==> src/rtl/neureka_dispatch_pkg.sv <==
// Shared types and defaults for the multi-engine NEUREKA job dispatcher.
package neureka_dispatch_pkg;

  localparam int NEUREKA_N_ENGINES      = 2;
  localparam int NEUREKA_DISPATCH_DEPTH = 2;
  localparam int NEUREKA_CORE_W         = 3;
  localparam int NEUREKA_CFG_W          = 8;
  localparam int NEUREKA_ID_W           = 8;

  typedef enum logic [1:0] {
    ST_IDLE  = 2'd0,
    ST_START = 2'd1,
    ST_RUN   = 2'd2
  } dispatch_state_e;

  typedef struct packed {
    logic [NEUREKA_CORE_W-1:0] core;
    logic [NEUREKA_CFG_W-1:0]  cfg;
    logic [NEUREKA_ID_W-1:0]   id;
  } dispatch_job_t;

  // Round-robin candidate index: (base + off) mod n, with base < n and off < n.
  function automatic int rr_wrap(input int base, input int off, input int n);
    int s;
    s = base + off;
    return (s >= n) ? s - n : s;
  endfunction

endpackage

==> src/rtl/neureka_dispatch_if.sv <==
// Job submission channel between the register file (master) and the dispatcher (slave).
interface neureka_dispatch_if #(
  parameter int N_CORES = 8,
  parameter int CFG_W   = 8,
  parameter int ID      = 8
);
  localparam int CORE_W = (N_CORES > 1) ? $clog2(N_CORES) : 1;

  logic              valid;
  logic              ready;
  logic [CORE_W-1:0] core;
  logic [CFG_W-1:0]  cfg;
  logic [ID-1:0]     id;

  modport master (output valid, core, cfg, input ready, id);
  modport slave  (input valid, core, cfg, output ready, id);
endinterface

==> src/rtl/neureka_dispatch_fifo.sv <==
// Circular FIFO of arbitrary element type with full/empty flags and synchronous clear.
module neureka_dispatch_fifo #(
  parameter int  DEPTH = 2,
  parameter type T     = logic [7:0]
) (
  input  logic clk_i,
  input  logic rst_ni,
  input  logic clear_i,
  input  logic push_i,
  input  T     data_i,
  input  logic pop_i,
  output T     data_o,
  output logic full_o,
  output logic empty_o
);
  localparam int PTR_W = (DEPTH > 1) ? $clog2(DEPTH) : 1;
  localparam int CNT_W = $clog2(DEPTH + 1);

  T                 mem_q [DEPTH];
  logic [PTR_W-1:0] wr_q, rd_q;
  logic [CNT_W-1:0] cnt_q;
  logic             do_push, do_pop;

  function automatic logic [PTR_W-1:0] ptr_inc(input logic [PTR_W-1:0] p);
    return (p == PTR_W'(DEPTH - 1)) ? '0 : p + PTR_W'(1);
  endfunction

  assign full_o  = (cnt_q == CNT_W'(DEPTH));
  assign empty_o = (cnt_q == '0);
  assign do_push = push_i && !full_o;
  assign do_pop  = pop_i && !empty_o;
  assign data_o  = mem_q[rd_q];

  always_ff @(posedge clk_i or negedge rst_ni) begin
    if (!rst_ni) begin
      wr_q  <= '0;
      rd_q  <= '0;
      cnt_q <= '0;
    end else if (clear_i) begin
      wr_q  <= '0;
      rd_q  <= '0;
      cnt_q <= '0;
    end else begin
      if (do_push) wr_q <= ptr_inc(wr_q);
      if (do_pop)  rd_q <= ptr_inc(rd_q);
      if (do_push && !do_pop)      cnt_q <= cnt_q + CNT_W'(1);
      else if (!do_push && do_pop) cnt_q <= cnt_q - CNT_W'(1);
    end
  end

  // Storage carries no reset; only entries between rd and wr are ever observed.
  always_ff @(posedge clk_i) begin
    if (do_push && !clear_i) mem_q[wr_q] <= data_i;
  end

endmodule

==> src/rtl/neureka_dispatch.sv <==
// Multi-engine job dispatcher: queue, round-robin engine launch, per-core completion events.
// Define NEUREKA_DISPATCH_PERF_EN to build the per-engine saturating busy-cycle counters.
module neureka_dispatch
  import neureka_dispatch_pkg::*;
#(
  parameter int N_CORES   = 8,
  parameter int N_ENGINES = NEUREKA_N_ENGINES,
  parameter int N_CONTEXT = NEUREKA_DISPATCH_DEPTH,
  parameter int CFG_W     = 8,
  parameter int ID        = 8
) (
  input  logic                      clk_i,
  input  logic                      rst_ni,
  input  logic                      clear_i,
  neureka_dispatch_if.slave         job,
  output logic [N_ENGINES-1:0]      eng_start_o,
  output logic [N_ENGINES*CFG_W-1:0] eng_cfg_o,
  output logic [N_ENGINES*ID-1:0]   eng_id_o,
  input  logic [N_ENGINES-1:0]      eng_busy_i,
  input  logic [N_ENGINES-1:0]      eng_done_i,
  output logic [N_CORES-1:0]        evt_o,
  output logic                      busy_o,
  output logic [N_ENGINES*32-1:0]   perf_busy_cnt_o
);
  localparam int CORE_W = (N_CORES > 1) ? $clog2(N_CORES) : 1;
  localparam int RR_W   = (N_ENGINES > 1) ? $clog2(N_ENGINES) : 1;
  localparam int PND_W  = $clog2(N_ENGINES + 1);

  typedef struct packed {
    logic [CORE_W-1:0] core;
    logic [CFG_W-1:0]  cfg;
    logic [ID-1:0]     id;
  } job_t;
  typedef logic [PND_W:0] sum_t;

  job_t             push_job, head_job;
  logic             fifo_full, fifo_empty, push, dispatch, sel_vld;
  logic [ID-1:0]    id_q, id_d;
  logic [RR_W-1:0]  rr_q, rr_d, sel, idx;
  dispatch_state_e  state_q [N_ENGINES];
  dispatch_state_e  state_d [N_ENGINES];
  job_t             slot_q  [N_ENGINES];
  logic [PND_W-1:0] pend_q  [N_CORES];
  logic [PND_W-1:0] pend_d  [N_CORES];
  logic [N_CORES-1:0] evt_q, evt_d;
  sum_t             arr, sum;

  assign job.ready = !fifo_full && !clear_i;
  assign job.id    = id_q;
  assign push      = job.valid && job.ready;
  assign push_job  = '{core: job.core, cfg: job.cfg, id: id_q};

  neureka_dispatch_fifo #(
    .DEPTH (N_CONTEXT),
    .T     (job_t)
  ) i_fifo (
    .clk_i   (clk_i),
    .rst_ni  (rst_ni),
    .clear_i (clear_i),
    .push_i  (push),
    .data_i  (push_job),
    .pop_i   (dispatch),
    .data_o  (head_job),
    .full_o  (fifo_full),
    .empty_o (fifo_empty)
  );

  // First idle, non-busy engine at or after the round-robin pointer.
  always_comb begin
    sel_vld = 1'b0;
    sel     = '0;
    idx     = '0;
    for (int i = 0; i < N_ENGINES; i++) begin
      idx = RR_W'(rr_wrap(int'(rr_q), i, N_ENGINES));
      if (!sel_vld && state_q[idx] == ST_IDLE && !eng_busy_i[idx]) begin
        sel_vld = 1'b1;
        sel     = idx;
      end
    end
  end

  assign dispatch = sel_vld && !fifo_empty && !clear_i;

  always_comb begin
    id_d = id_q;
    rr_d = rr_q;
    if (clear_i) begin
      id_d = '0;
      rr_d = '0;
    end else begin
      if (push) id_d = id_q + ID'(1);
      if (dispatch) rr_d = (sel == RR_W'(N_ENGINES - 1)) ? '0 : sel + RR_W'(1);
    end
  end

  always_ff @(posedge clk_i or negedge rst_ni) begin
    if (!rst_ni) begin
      id_q <= '0;
      rr_q <= '0;
      for (int e = 0; e < N_ENGINES; e++) begin
        state_q[e] <= ST_IDLE;
        slot_q[e]  <= '0;
      end
    end else begin
      id_q <= id_d;
      rr_q <= rr_d;
      for (int e = 0; e < N_ENGINES; e++) state_q[e] <= state_d[e];
      if (dispatch) slot_q[sel] <= head_job;
    end
  end

  always_comb begin
    for (int e = 0; e < N_ENGINES; e++) begin
      state_d[e] = state_q[e];
      case (state_q[e])
        ST_IDLE:  if (dispatch && sel == RR_W'(e)) state_d[e] = ST_START;
        ST_START: state_d[e] = ST_RUN;
        ST_RUN:   if (eng_done_i[e]) state_d[e] = ST_IDLE;
        default:  state_d[e] = ST_IDLE;
      endcase
      if (clear_i) state_d[e] = ST_IDLE;
    end
  end

  always_comb begin
    busy_o = !fifo_empty || (|evt_q);
    for (int e = 0; e < N_ENGINES; e++) begin
      eng_start_o[e]              = (state_q[e] == ST_START);
      eng_cfg_o[e*CFG_W +: CFG_W] = slot_q[e].cfg;
      eng_id_o[e*ID +: ID]        = slot_q[e].id;
      if (state_q[e] != ST_IDLE) busy_o = 1'b1;
    end
    for (int c = 0; c < N_CORES; c++) begin
      if (pend_q[c] != '0) busy_o = 1'b1;
    end
  end

  // Completions for one core are serialised into back-to-back single-cycle events.
  always_comb begin
    arr = '0;
    sum = '0;
    for (int c = 0; c < N_CORES; c++) begin
      arr = '0;
      for (int e = 0; e < N_ENGINES; e++) begin
        if (state_q[e] == ST_RUN && eng_done_i[e] && slot_q[e].core == CORE_W'(c))
          arr = arr + sum_t'(1);
      end
      sum       = sum_t'(pend_q[c]) + arr;
      evt_d[c]  = (sum != '0);
      pend_d[c] = PND_W'(sum - sum_t'(evt_d[c]));
      if (clear_i) begin
        evt_d[c]  = 1'b0;
        pend_d[c] = '0;
      end
    end
  end

  always_ff @(posedge clk_i or negedge rst_ni) begin
    if (!rst_ni) begin
      evt_q <= '0;
      for (int c = 0; c < N_CORES; c++) pend_q[c] <= '0;
    end else begin
      evt_q <= evt_d;
      for (int c = 0; c < N_CORES; c++) pend_q[c] <= pend_d[c];
    end
  end

  assign evt_o = evt_q;

`ifdef NEUREKA_DISPATCH_PERF_EN
  logic [31:0] perf_q [N_ENGINES];

  always_ff @(posedge clk_i or negedge rst_ni) begin
    if (!rst_ni) begin
      for (int e = 0; e < N_ENGINES; e++) perf_q[e] <= '0;
    end else begin
      for (int e = 0; e < N_ENGINES; e++) begin
        if (clear_i) perf_q[e] <= '0;
        else if (state_q[e] != ST_IDLE && perf_q[e] != 32'hFFFF_FFFF)
          perf_q[e] <= perf_q[e] + 32'd1;
      end
    end
  end

  always_comb begin
    for (int e = 0; e < N_ENGINES; e++) perf_busy_cnt_o[e*32 +: 32] = perf_q[e];
  end
`else
  assign perf_busy_cnt_o = '0;
`endif

endmodule

==> src/flat_wrapper.sv <==
// flat-port wrapper written by rule: the top's interface ports become plain ports
module neureka_dispatch_flat import neureka_dispatch_pkg::*;
#(
  parameter int N_CORES   = 8,
  parameter int N_ENGINES = NEUREKA_N_ENGINES,
  parameter int N_CONTEXT = NEUREKA_DISPATCH_DEPTH,
  parameter int CFG_W     = 8,
  parameter int ID        = 8
)
  (clk_i, rst_ni, clear_i, eng_start_o, eng_cfg_o, eng_id_o, eng_busy_i, eng_done_i, evt_o, busy_o, perf_busy_cnt_o, job_valid, job_core, job_cfg, job_ready, job_id);
  neureka_dispatch_if #(.N_CORES(N_CORES), .CFG_W(CFG_W), .ID(ID)) job_i ();
  input  logic clk_i;
  input  logic rst_ni;
  input  logic clear_i;
  output logic [N_ENGINES-1:0] eng_start_o;
  output logic [N_ENGINES*CFG_W-1:0] eng_cfg_o;
  output logic [N_ENGINES*ID-1:0] eng_id_o;
  input  logic [N_ENGINES-1:0] eng_busy_i;
  input  logic [N_ENGINES-1:0] eng_done_i;
  output logic [N_CORES-1:0] evt_o;
  output logic busy_o;
  output logic [N_ENGINES*32-1:0] perf_busy_cnt_o;
  input wire logic [$bits(job_i.valid)-1:0] job_valid;
  input wire logic [$bits(job_i.core)-1:0] job_core;
  input wire logic [$bits(job_i.cfg)-1:0] job_cfg;
  output wire logic [$bits(job_i.ready)-1:0] job_ready;
  output wire logic [$bits(job_i.id)-1:0] job_id;
  assign job_i.valid = job_valid;
  assign job_i.core = job_core;
  assign job_i.cfg = job_cfg;
  assign job_ready = job_i.ready;
  assign job_id = job_i.id;
  neureka_dispatch #(.N_CORES(N_CORES), .N_ENGINES(N_ENGINES), .N_CONTEXT(N_CONTEXT), .CFG_W(CFG_W), .ID(ID)) u_core (.clk_i(clk_i), .rst_ni(rst_ni), .clear_i(clear_i), .job(job_i), .eng_start_o(eng_start_o), .eng_cfg_o(eng_cfg_o), .eng_id_o(eng_id_o), .eng_busy_i(eng_busy_i), .eng_done_i(eng_done_i), .evt_o(evt_o), .busy_o(busy_o), .perf_busy_cnt_o(perf_busy_cnt_o));
endmodule
==> config.mk <==
export PLATFORM = ihp-sg13g2
export DESIGN_NAME = neureka_dispatch_flat
export DESIGN_NICKNAME = d
export VERILOG_FILES = /design/src/rtl/neureka_dispatch_pkg.sv /design/src/rtl/neureka_dispatch_if.sv /design/src/rtl/neureka_dispatch_fifo.sv /design/src/rtl/neureka_dispatch.sv /design/src/flat_wrapper.sv
export SDC_FILE = /design/constraint.sdc
export NUM_CORES = 1
export LEC_CHECK = 0
export BUFFER_PORTS_ARGS = -buffer_cell sg13g2_buf_2
export CORE_UTILIZATION = 56
export CTS_BUF_LIST = sg13g2_buf_4
export CTS_CLUSTER_DIAMETER = 200
export CTS_CLUSTER_SIZE = 6
export DETAILED_ROUTE_END_ITERATION = 8
export GPL_ROUTABILITY_DRIVEN = 0
export GPL_TIMING_DRIVEN = 0
export HOLD_SLACK_MARGIN = 0.02
export PLACE_DENSITY = 0.8
export SLEW_MARGIN = 20
export SYNTH_ARGS = -nofsm -noshare
export SYNTH_HDL_FRONTEND = slang
export SYNTH_SLANG_ARGS = --single-unit
==> constraint.sdc <==
create_clock -name clk_i -period 1.4 [get_ports clk_i]
set_input_delay 0.28 -clock clk_i [delete_from_list [all_inputs] [get_ports clk_i]]
set_output_delay 0.28 -clock clk_i [all_outputs]
set_load 0.02 [all_outputs]
Word-level counts from Yosys, hierarchy flattened. Memories as Yosys holds them, arrays and structs flattened. Cells that the tools add are included.

Add/subtract/negate cells: 33. $lt $le $gt $ge: 8. Equal/unequal tests: 23. Muxes and demuxes: 85. Bitwise operators: 4. Reduce and logical (&&, ||, !) cells: 75.

Operator list (number): $mux W1 (47); $mux W2 (23); $bwmux W38 (1); $logic_and A1 B1 Y1 (33); $reduce_bool A2 Y1 (14); $reduce_bool A3 Y1 (9); $add A2 B3 Y3 (8); $eq A3 B3 Y1 const B (8); $mux W3 (8); $demux W19 S1 (1); $mux W19 (1); $add A1 B1 Y2 const B (9); $mux W8 (2); $sub A2 B1 Y2 (8); $eq A3 B2 Y1 const B (4); $pmux W2 S3 (2); $logic_not A2 Y1 (5); $add A8 B1 Y8 const B (1); $ge A2 B2 Y1 const B (4); $logic_not A1 Y1 (8); $reduce_or A8 Y1 (1); $eq A2 B2 Y1 const B (3); $eq A3 B1 Y1 const B (2); $logic_not A3 Y1 (2); 14 further kinds (24).

Register bits after elaboration: 79. RAM bits: 38. Bits of input ports: 19. Logic and storage cells: 251. Memories: 1.

Memory list: u_core.i_fifo.mem_q (depth 2, bits a word 19, rd ports 1, clocked after memory_dff 0, write ports 1, line neureka_dispatch_fifo.sv:19) `T mem_q [DEPTH];`.

Logic depth before layout (Yosys ltp). Gate-level depths: netlist of the first run.

Depth in word-level cells: 20. Depth in mapped cells: 7.

Hierarchy. A second synthesis of the first run with hierarchy kept.

Cells, all modules: 554. Area total of the unflattened synthesis: 10750.3 µm².

Modules (own cells, without submodules): neureka_dispatch (times used 1, cells each 424, area an instance 7303.0 µm², seq. area each 3674.2 µm²); neureka_dispatch_fifo (times used 1, cells each 130, area an instance 3447.4 µm², seq. area each 2057.5 µm²).

Least setup slack after synthesis of the first run. OpenSTA, ideal clock, no wires.

Path type: flip-flop to output port. From: reg u_core.i_fifo.cnt_q[0]. To: out busy_o. Arrival time: 0.805 ns. Data required time: 1.120 ns. Slack: 0.315 ns. Stages on the path, launching flop included: 6. Path through: dfrbpq_1 buf_8 or2_1 buf_1 nor4_1 nand4_1.

Cells in the longest elaborated chain, start to end: 13.

Ends and longest elaborated chain: start, declared (line neureka_dispatch_fifo.sv:21) `logic [CNT_W-1:0] cnt_q;`; start signal, assigned (line neureka_dispatch_fifo.sv:46) `if (do_push && !do_pop) cnt_q <= cnt_q + CNT_W'(1);`; start signal, assigned (line neureka_dispatch_fifo.sv:47) `else if (!do_push && do_pop) cnt_q <= cnt_q - CNT_W'(1);`; $logic_not A2 Y1 (line neureka_dispatch_fifo.sv:29) `assign empty_o = (cnt_q == '0);`; $logic_not A1 Y1 (line neureka_dispatch.sv:126) `busy_o = !fifo_empty || (|evt_q);`; $logic_or A1 B1 Y1 (line neureka_dispatch.sv:126); $mux W1 (2 in series) (line neureka_dispatch.sv:131) `if (state_q[e] != ST_IDLE) busy_o = 1'b1;`; $mux W1 (8 in series) (line neureka_dispatch.sv:134) `if (pend_q[c] != '0) busy_o = 1'b1;`; end, declared (line flat_wrapper.sv:21) `output logic busy_o;`.

Every way passes these cells.

Worst setup path in the final report of the first run.
From: reg u_core.pend_q[3] (netlist name). To: out busy_o.

Cells in the longest elaborated chain, start to end: 3.

Ends and longest elaborated chain: start, declared (line neureka_dispatch.sv:43) `logic [PND_W-1:0] pend_q [N_CORES];`; $reduce_bool A2 Y1 (line neureka_dispatch.sv:134); $mux W1 (2 in series) (line neureka_dispatch.sv:134).

Every way passes these cells.

==> summary.md, run 1 <==
| Metric | Value |
|---|---|
| Clock skew | `14.0 ps` |
| DRT antenna net count | `0` |
| Final WS setup | `-21.2 ps` |
| CTS Buffer Depth | `3` |
| Slew HR | `81.9%` |
| Die width | `173 µm` |
| Slew Limit Fails | `0` |
| Post-route DRC | `0` |
| Outcome | `finished with violations` |
| Hold_ws | `93.2 ps` |
| Crit path DAT | `1140 ps` |
| Leading area contributor after synthesis | `dfrbpq_1` |
| Worst slew pin tran | `454 ps` |
| Critical Path Start Type | `register` |
| Net Switching | `1.96 mW` |
| Top cells by area, synth | `dfrbpq_1 54%, mux2_1 16%, buf_1 7.6%` |
| Vias in the first global route | `4600` |
| Syn Inst Count | `566` |
| WL Metal2 | `12700 µm` |
| Post-CTS Hold Fix Bufs | `0` |
| Crit share post-route | `102%` |
| Vias per std cell | `5.55` |
| Dpl hpwl | `16700 µm` |
| Clk slew on worst S/H paths | `40 ps` |
| Area Growth Syn to Fin | `24.3%` |
| DRC marker count from the first detailed-route iteration | `349` |
| Metal4 wire len | `836 µm` |
| RSZ-0062 raised after global routing | `yes` |
| Routed wire length | `21900 µm` |
| Utilization after layout | `71.0%` |
| HP Class | `primary input to register` |
| Post-synth top cells | `117 x dfrbpq_1, 112 x buf_1, 95 x mux2_1` |
| Placed Cells | `767` |
| Critical path class | `register to output port` |
| Min cycle time layout | `1420 ps` |
| Post-Place Setup Slack | `-403 ps` |
| Clock power frac | `24.3%` |
| Setup crit end kind | `output port` |
| I/O pins | `135` |
| Share of cells above drive strength 1 | `21.0%` |
| Core area | `0.0187 mm²` |
| PortBufs | `69` |
| Int Power | `7.31 mW` |
| Pwr Density | `697 mW/mm²` |
| Switching share of power | `21.1%` |
| Final Hold Violating Endpoints | `0` |
| Leak Pwr | `418 nW` |
| Failing checks | `fanout limit, setup timing` |
| Routed WL per cell | `26.1 µm` |
| CTS Buf Count | `49` |
| TritonCTS clock tree | `built` |
| Largest net degree at the start of global routing | `17` |
| Tap Cells | `0` |
| Netlist cell types | `34` |
| Fmax | `0.704 GHz` |
| GRT Total Usage | `9.84%` |
| Antenna fix cells | `0` |
| Final #Nets | `848` |
| Routed wl Metal3 | `8340 µm` |
| Syn. warnings | `1` |
| Fin cells | `838` |
| Crit path max fanout | `2` |
| Logic pwr share | `16.3%` |
| Via count | `4652` |
| Final setup fails | `1` |
| Max-cap violations | `0` |
| Overflow left after global routing | `0` |
| Synthesized cell area | `0.0107 mm²` |
| Die H | `173 µm` |
| Worst skew pair latency | `380 ps` |
| First-pass GRT wire length | `33300 µm` |
| Most instantiated library cell after synthesis | `dfrbpq_1` |
| Synth Flop Type | `dfrbpq_1` |
| Post-synth top area share | `53.6%` |
| # rows | `36` |
| VDD IR max | `0.00825 V` |
| Root Buffer | `buf_4` |
| Max-fanout violation count | `1` |
| Total die area | `0.0300 mm²` |
| Filler instances | `870` |
| CP Data Required Time | `1120 ps` |
| Seq/Total Area, Yosys | `53.6%` |
| First-pass detailed-route iteration total | `5` |
| H-tree depth | `5` |
| Initial antenna violation count | `0` |
| Mean post-synth cell area | `18.9 µm²` |
| Synthesized flop and latch total | `117` |
| Initial Util | `57.1%` |
| Clock sink count | `117` |
| Total chip power | `9.27 mW` |
| Sequential Power Share | `59.4%` |
==> state kept, by name, summed over array words and instances, names as in the netlist <==
signal	cells
u_core.i_fifo.mem_q	38
u_core.eng_cfg_o	16
u_core.eng_id_o	16
u_core.pend_q	16
u_core.evt_o	8
u_core.job.id	8
u_core.slot_q	6
u_core.state_q	4
u_core.i_fifo.cnt_q	2
u_core.i_fifo.rd_q	1
u_core.i_fifo.wr_q	1
u_core.rr_q	1
==> routing by layer <==
metal | GRT usage [%] | share of wire, %
Metal2 | 27.7 | 58
Metal5 | 0 | 0
Metal3 | 13.4 | 38
Metal4 | 0.0599 | 3.8
==> worst paths after layout <==
path	cells after the start	slack (ps)	from	endpoint
min	2	90	job_cfg[1]	u_core.i_fifo.mem_q[1][9]
min in group asynchronous	2	270	rst_ni	u_core.state_q[0]
max in group asynchronous	4	500	rst_ni	u_core.i_fifo.cnt_q[1]
max reg2reg	8	50	u_core.i_fifo.cnt_q[0]	u_core.i_fifo.mem_q[0][16]
min reg2reg	2	300	u_core.i_fifo.mem_q[1][5]	u_core.i_fifo.mem_q[1][5]
max	4	-20	u_core.pend_q[3]	busy_o
==> cell usage in the layout, fill, tap and decap left out, drive strengths merged <==
master	count
nand3b	5
nor2b	9
or4	1
a22oi	2
inv	34
nand4	6
nand2b	9
mux2	95
xnor2	11
tielo	64
nand2	12
and4	1
tiehi	38
nor2	34
a221oi	16
nand3	5
dfrbpq	117
buf	287
nor3	20
xor2	6
and3	2
or2	4
a21oi	6
nor4	26
and2	6
or3	3
o21ai	19
==> stage by stage <==
step	setup TNS (ps)	cell area, µm²
2_1_floorplan	0	11400
3_3_place_gp	-5320	12100
3_5_place_dp	-5620	12300
4_1_cts	-38.3	13200
5_1_grt	-113	13300
6_report	-21.2	13300
==> cell families after synthesis <==
logic type | synth area share, %
muxes | 16.1
xor gates and xnor gates | 2.31
AOI/OAI and AO/OA | 4.49
other | 0.136
DFF | 53.6
buffers and inverters | 10.6
and+or+nand+nor | 12.8
==> power groups by stage <==
stage / registers (mW) / clock network [mW] / logic (mW)
floorplan: 5.47 / 0 / 1.05
global placement: 5.53 / 0 / 1.42
detailed placement: 5.54 / 0 / 1.48
CTS: 5.51 / 2.25 / 1.48
global route: 5.56 / 2.44 / 1.63
finish: 5.51 / 2.25 / 1.51
==> layout make-up <==
cell class                 count  area (µm²)  area share (%)
sequential                   117        5760            43.3
multi-input combinational    298        3960            29.8
timing repair buffer         117         996            7.49
buffer                       121         953            7.16
tie                          102         740            5.57
clock buffer                  49         711            5.35
inverter                      23         129           0.968
clock inverter                11        59.9           0.450
==> timing repair <==
item	4_1_cts	5_1_grt
setup buffers	9	7
resized for setup	23	13
pin swaps	7	8
endpoints found under the setup margin	26	42
==> worst max-delay path, stage by stage (launching register included) <==
cell and delay (ps):
dfrbpq_2 190, nor4_2 150, and4_1 190, nand4_1 110, buf_2 130
No activity file was read; power rests on OpenSTA's default activity.
==> run 2, diff against run 1 <==
--- a/config.mk
+++ b/config.mk
@@ -6,7 +6,9 @@
 export NUM_CORES = 1
 export LEC_CHECK = 0
 export BUFFER_PORTS_ARGS = -buffer_cell sg13g2_buf_2
-export CORE_UTILIZATION = 56
+export CELL_PAD_IN_SITES_DETAIL_PLACEMENT = 0
+export CELL_PAD_IN_SITES_GLOBAL_PLACEMENT = 1
+export CORE_UTILIZATION = 46
 export CTS_BUF_LIST = sg13g2_buf_4
 export CTS_CLUSTER_DIAMETER = 200
 export CTS_CLUSTER_SIZE = 6
@@ -14,8 +16,9 @@
 export GPL_ROUTABILITY_DRIVEN = 0
 export GPL_TIMING_DRIVEN = 0
 export HOLD_SLACK_MARGIN = 0.02
-export PLACE_DENSITY = 0.8
+export PLACE_DENSITY = 0.81
 export SLEW_MARGIN = 20
 export SYNTH_ARGS = -nofsm -noshare
 export SYNTH_HDL_FRONTEND = slang
+export SYNTH_HIERARCHICAL = 1
 export SYNTH_SLANG_ARGS = --single-unit
==> run 2 against run 1 <==
Net effect:
- clock skew decreased by 4.6 ps
- flip-flop and latch count unchanged
- count of clock-buffer cells in the layout unchanged
- the flow still finishes with violations (fanout limit, setup timing)
==> summary.md, run 2 <==
| Metric | Value |
|---|---|
| Outcome | `finished with violations (unchanged)` |
| Failing checks | `fanout limit, setup timing (unchanged)` |
| Setup crit end kind | `output port (unchanged)` |
| Crit path max fanout | `3 (was 2)` |
| Slew Limit Fails | `0 (unchanged)` |
| Pwr Density | `669 mW/mm² (was 697 mW/mm²)` |
| Overflow left after global routing | `0 (unchanged)` |
| Area Growth Syn to Fin | `25.6% (was 24.3%)` |
| Share of cells above drive strength 1 | `22.6% (was 21.0%)` |
| WL Metal2 | `12200 µm (was 12700 µm)` |
| # rows | `40 (was 36)` |
| I/O pins | `135 (unchanged)` |
| Worst path max stage delay | `200 ps (was 190 ps)` |
| CTS Buf Count | `49 (unchanged)` |
| Worst skew pair latency | `380 ps (about the same)` |
| Routed wl Metal3 | `9160 µm (was 8340 µm)` |
| Largest net degree at the start of global routing | `17 (unchanged)` |
| Fmax | `0.694 GHz (was 0.704 GHz)` |
| Max-cap violations | `0 (unchanged)` |
| Commonest cells after routing, fill and taps aside | `139 x buf_1, 105 x dfrbpq_1, 96 x mux2_1 (was 150 x buf_1, 104 x dfrbpq_1, 95 x mux2_1)` |
| Mean post-synth cell area | `19.4 µm² (was 18.9 µm²)` |
| Most instantiated library cell after synthesis | `dfrbpq_1 (unchanged)` |
| DRC marker count from the first detailed-route iteration | `248 (was 349)` |
| HP Class | `primary input to register (unchanged)` |
| Synth Flop Type | `dfrbpq_1 (unchanged)` |
| Routed WL per cell | `26.3 µm (was 26.1 µm)` |
| Utilization after layout | `58.7% (was 71.0%)` |
| VDD IR max | `0.0110 V (was 0.00825 V)` |
| Root Buffer | `buf_4 (unchanged)` |
| Leak Pwr | `661 nW (was 418 nW)` |
| Vias in the first global route | `4621 (was 4600)` |
| Critical Path Start Type | `register (unchanged)` |
| DRT antenna net count | `0 (unchanged)` |
| Post-synth top area share | `53.3% (was 53.6%)` |
| Syn Inst Count | `554 (was 566)` |
| H-tree depth | `5 (unchanged)` |
| Synthesized flop and latch total | `117 (unchanged)` |
| Initial antenna violation count | `0 (unchanged)` |
| Die H | `188 µm (was 173 µm)` |
| CP Data Required Time | `1120 ps (about the same)` |
| Die width | `188 µm (was 173 µm)` |
| Final WS setup | `-40.9 ps (was -21.2 ps)` |
| Leading area contributor after synthesis | `dfrbpq_1 (unchanged)` |
| Top cells by area, synth | `dfrbpq_1 53%, mux2_1 16%, buf_1 6.8% (was dfrbpq_1 54%, mux2_1 16%, buf_1 7.6%)` |
| First-pass detailed-route iteration total | `4 (was 5)` |
| Vias per std cell | `5.37 (was 5.55)` |
| Hold Path Depth | `2 (unchanged)` |
| Worst slew pin tran | `360 ps (was 454 ps)` |
| Crit path DAT | `1160 ps (was 1140 ps)` |
| GRT Total Usage | `8.26% (was 9.84%)` |
| Seq/Total Area, Yosys | `53.3% (was 53.6%)` |
| CTS Buffer Depth | `3 (unchanged)` |
| First-pass GRT wire length | `33500 µm (was 33300 µm)` |
| Post-synth top cells | `117 x dfrbpq_1, 101 x buf_1, 96 x mux2_1 (was 117 x dfrbpq_1, 112 x buf_1, 95 x mux2_1)` |
| TritonCTS clock tree | `built (unchanged)` |
| Clock sink count | `117 (unchanged)` |
| Top reg by flops | `u_core/i_fifo/mem_q (was u_core.i_fifo.mem_q)` |
| Metal4 wire len | `528 µm (was 836 µm)` |
| Final Hold Violating Endpoints | `0 (unchanged)` |
| Total chip power | `9.03 mW (was 9.27 mW)` |
| Tap Cells | `0 (unchanged)` |
| Critical path class | `register to output port (unchanged)` |
| Crit share post-route | `103% (was 102%)` |
| Clock skew | `9.40 ps (was 14.0 ps)` |
| Total die area | `0.0353 mm² (was 0.0300 mm²)` |
| Antenna fix cells | `0 (unchanged)` |
| Final #Nets | `842 (was 848)` |
| Min cycle time layout | `1440 ps (was 1420 ps)` |
| Dpl hpwl | `16500 µm (was 16700 µm)` |
| Initial Util | `46.7% (was 57.1%)` |
| Clk slew on worst S/H paths | `40 ps (about the same)` |
| Max reg flops | `38 (unchanged)` |
| Worst Reg-to-Reg Cells | `12 (was 8)` |
| Routed wire length | `21900 µm (about the same)` |
| Critical-path top delay cell | `dfrbpq_2 (unchanged)` |
| Slew HR | `85.6% (was 81.9%)` |
| Crit path cell chain | `nor4_2 > nand4_1 > or2_1 > buf_8 (was nor4_2 > and4_1 > nand4_1 > buf_2)` |
| Final setup fails | `1 (unchanged)` |
| Core area | `0.0230 mm² (was 0.0187 mm²)` |
| Netlist cell types | `34 (unchanged)` |
| RSZ-0062 raised after global routing | `yes (unchanged)` |
| Filler instances | `1257 (was 870)` |
| PortBufs | `70 (was 69)` |
| Syn. warnings | `5 (was 1)` |
| Synthesized cell area | `0.0108 mm² (was 0.0107 mm²)` |
| Via count | `4471 (was 4652)` |
| Max-fanout violation count | `1 (unchanged)` |
| Post-route DRC | `0 (unchanged)` |
| Commonest non-fill, non-tap cell in the layout | `buf_1 (unchanged)` |
-- run 2: area by class of cell --
cell class                      count  area (µm²)  share of cell area [%]
Sequential cell                   117        5750                    42.6
Tie cell                          102         740                    5.48
Buffer                            112         924                    6.84
Clock inverter                     11        59.9                   0.443
Multi-Input combinational cell    295        4030                    29.8
Clock buffer                       49         711                    5.27
Inverter                           28         167                    1.24
Timing Repair Buffer              118        1120                    8.28
-- run 2: logic make-up (layout without fill, tap and decap cells) --
group           Yosys count  after routing  synth area share, %
other cells               2            102                0.135
mux                      97             97                 16.4
xor+xnor                 14             14                 1.89
flops                   117            117                 53.3
buf+inv                 140            318                 9.84
compound gates           43             43                 4.41
simple gates            141            141                 14.0
-- run 2: power by group --
group          switching, mW  internal, mW  total, mW
logic                  0.691         0.652       1.34
clock network          0.946          1.30       2.24
registers              0.221          5.22       5.44
-- run 2: critical path: cells and delay by family (launching register included) --
| family | cells | cell delay, ps |
|---|---|---|
| DFF | 1 | 200 |
| and+or+nand+nor | 3 | 500 |
| buffers and inverters | 1 | 90 |
-- run 2: timing repair --
| action | in CTS | in global routing |
|---|---|---|
| gates resized for setup | 33 | 14 |
| hold buffers | 0 | 0 |
| setup buffers | 11 | 8 |
| pin swaps | 8 | 7 |
| endpoints found under the setup margin | 43 | 42 |
-- run 2: stage by stage --
step / hold WS, ps / TNS [ps] / instance area (µm²) / instances / setup WS [ps]
5_1_grt: 32.6 / -545 / 13500 / 832 / -133
4_1_cts: 42.2 / -56.2 / 13300 / 825 / -56.2
6_report: 54.9 / -40.9 / 13500 / 832 / -40.9
3_3_place_gp: 302 / -7800 / 12100 / 724 / -112
3_5_place_dp: 309 / -29210 / 12300 / 754 / -802
2_1_floorplan: 291 / 0 / 11500 / 654 / 13.7
-- run 2: worst paths after layout --
path | startpoint | to | slack (ps)
max in group asynchronous | rst_ni | u_core/evt_o[6] | 410
worst min register to register | u_core/eng_cfg_o[13] | u_core/eng_cfg_o[13] | 320
worst max-delay path | u_core/pend_q[0] | busy_o | -40
min in group asynchronous | rst_ni | u_core/pend_q[3] | 410
worst max register to register | u_core/i_fifo/cnt_q[1] | u_core/i_fifo/mem_q[0][13] | 0
worst min-delay path | clear_i | u_core/i_fifo/cnt_q[0] | 50
-- run 2: layer usage --
metal	share of wire (%)	up-vias	GRT usage, %
Metal2	56	1994	21.7
Metal5	0.0046	-	0
Metal4	2.4	2	0.0880
Metal3	42	102	12.3
Metal1	-	2373	-
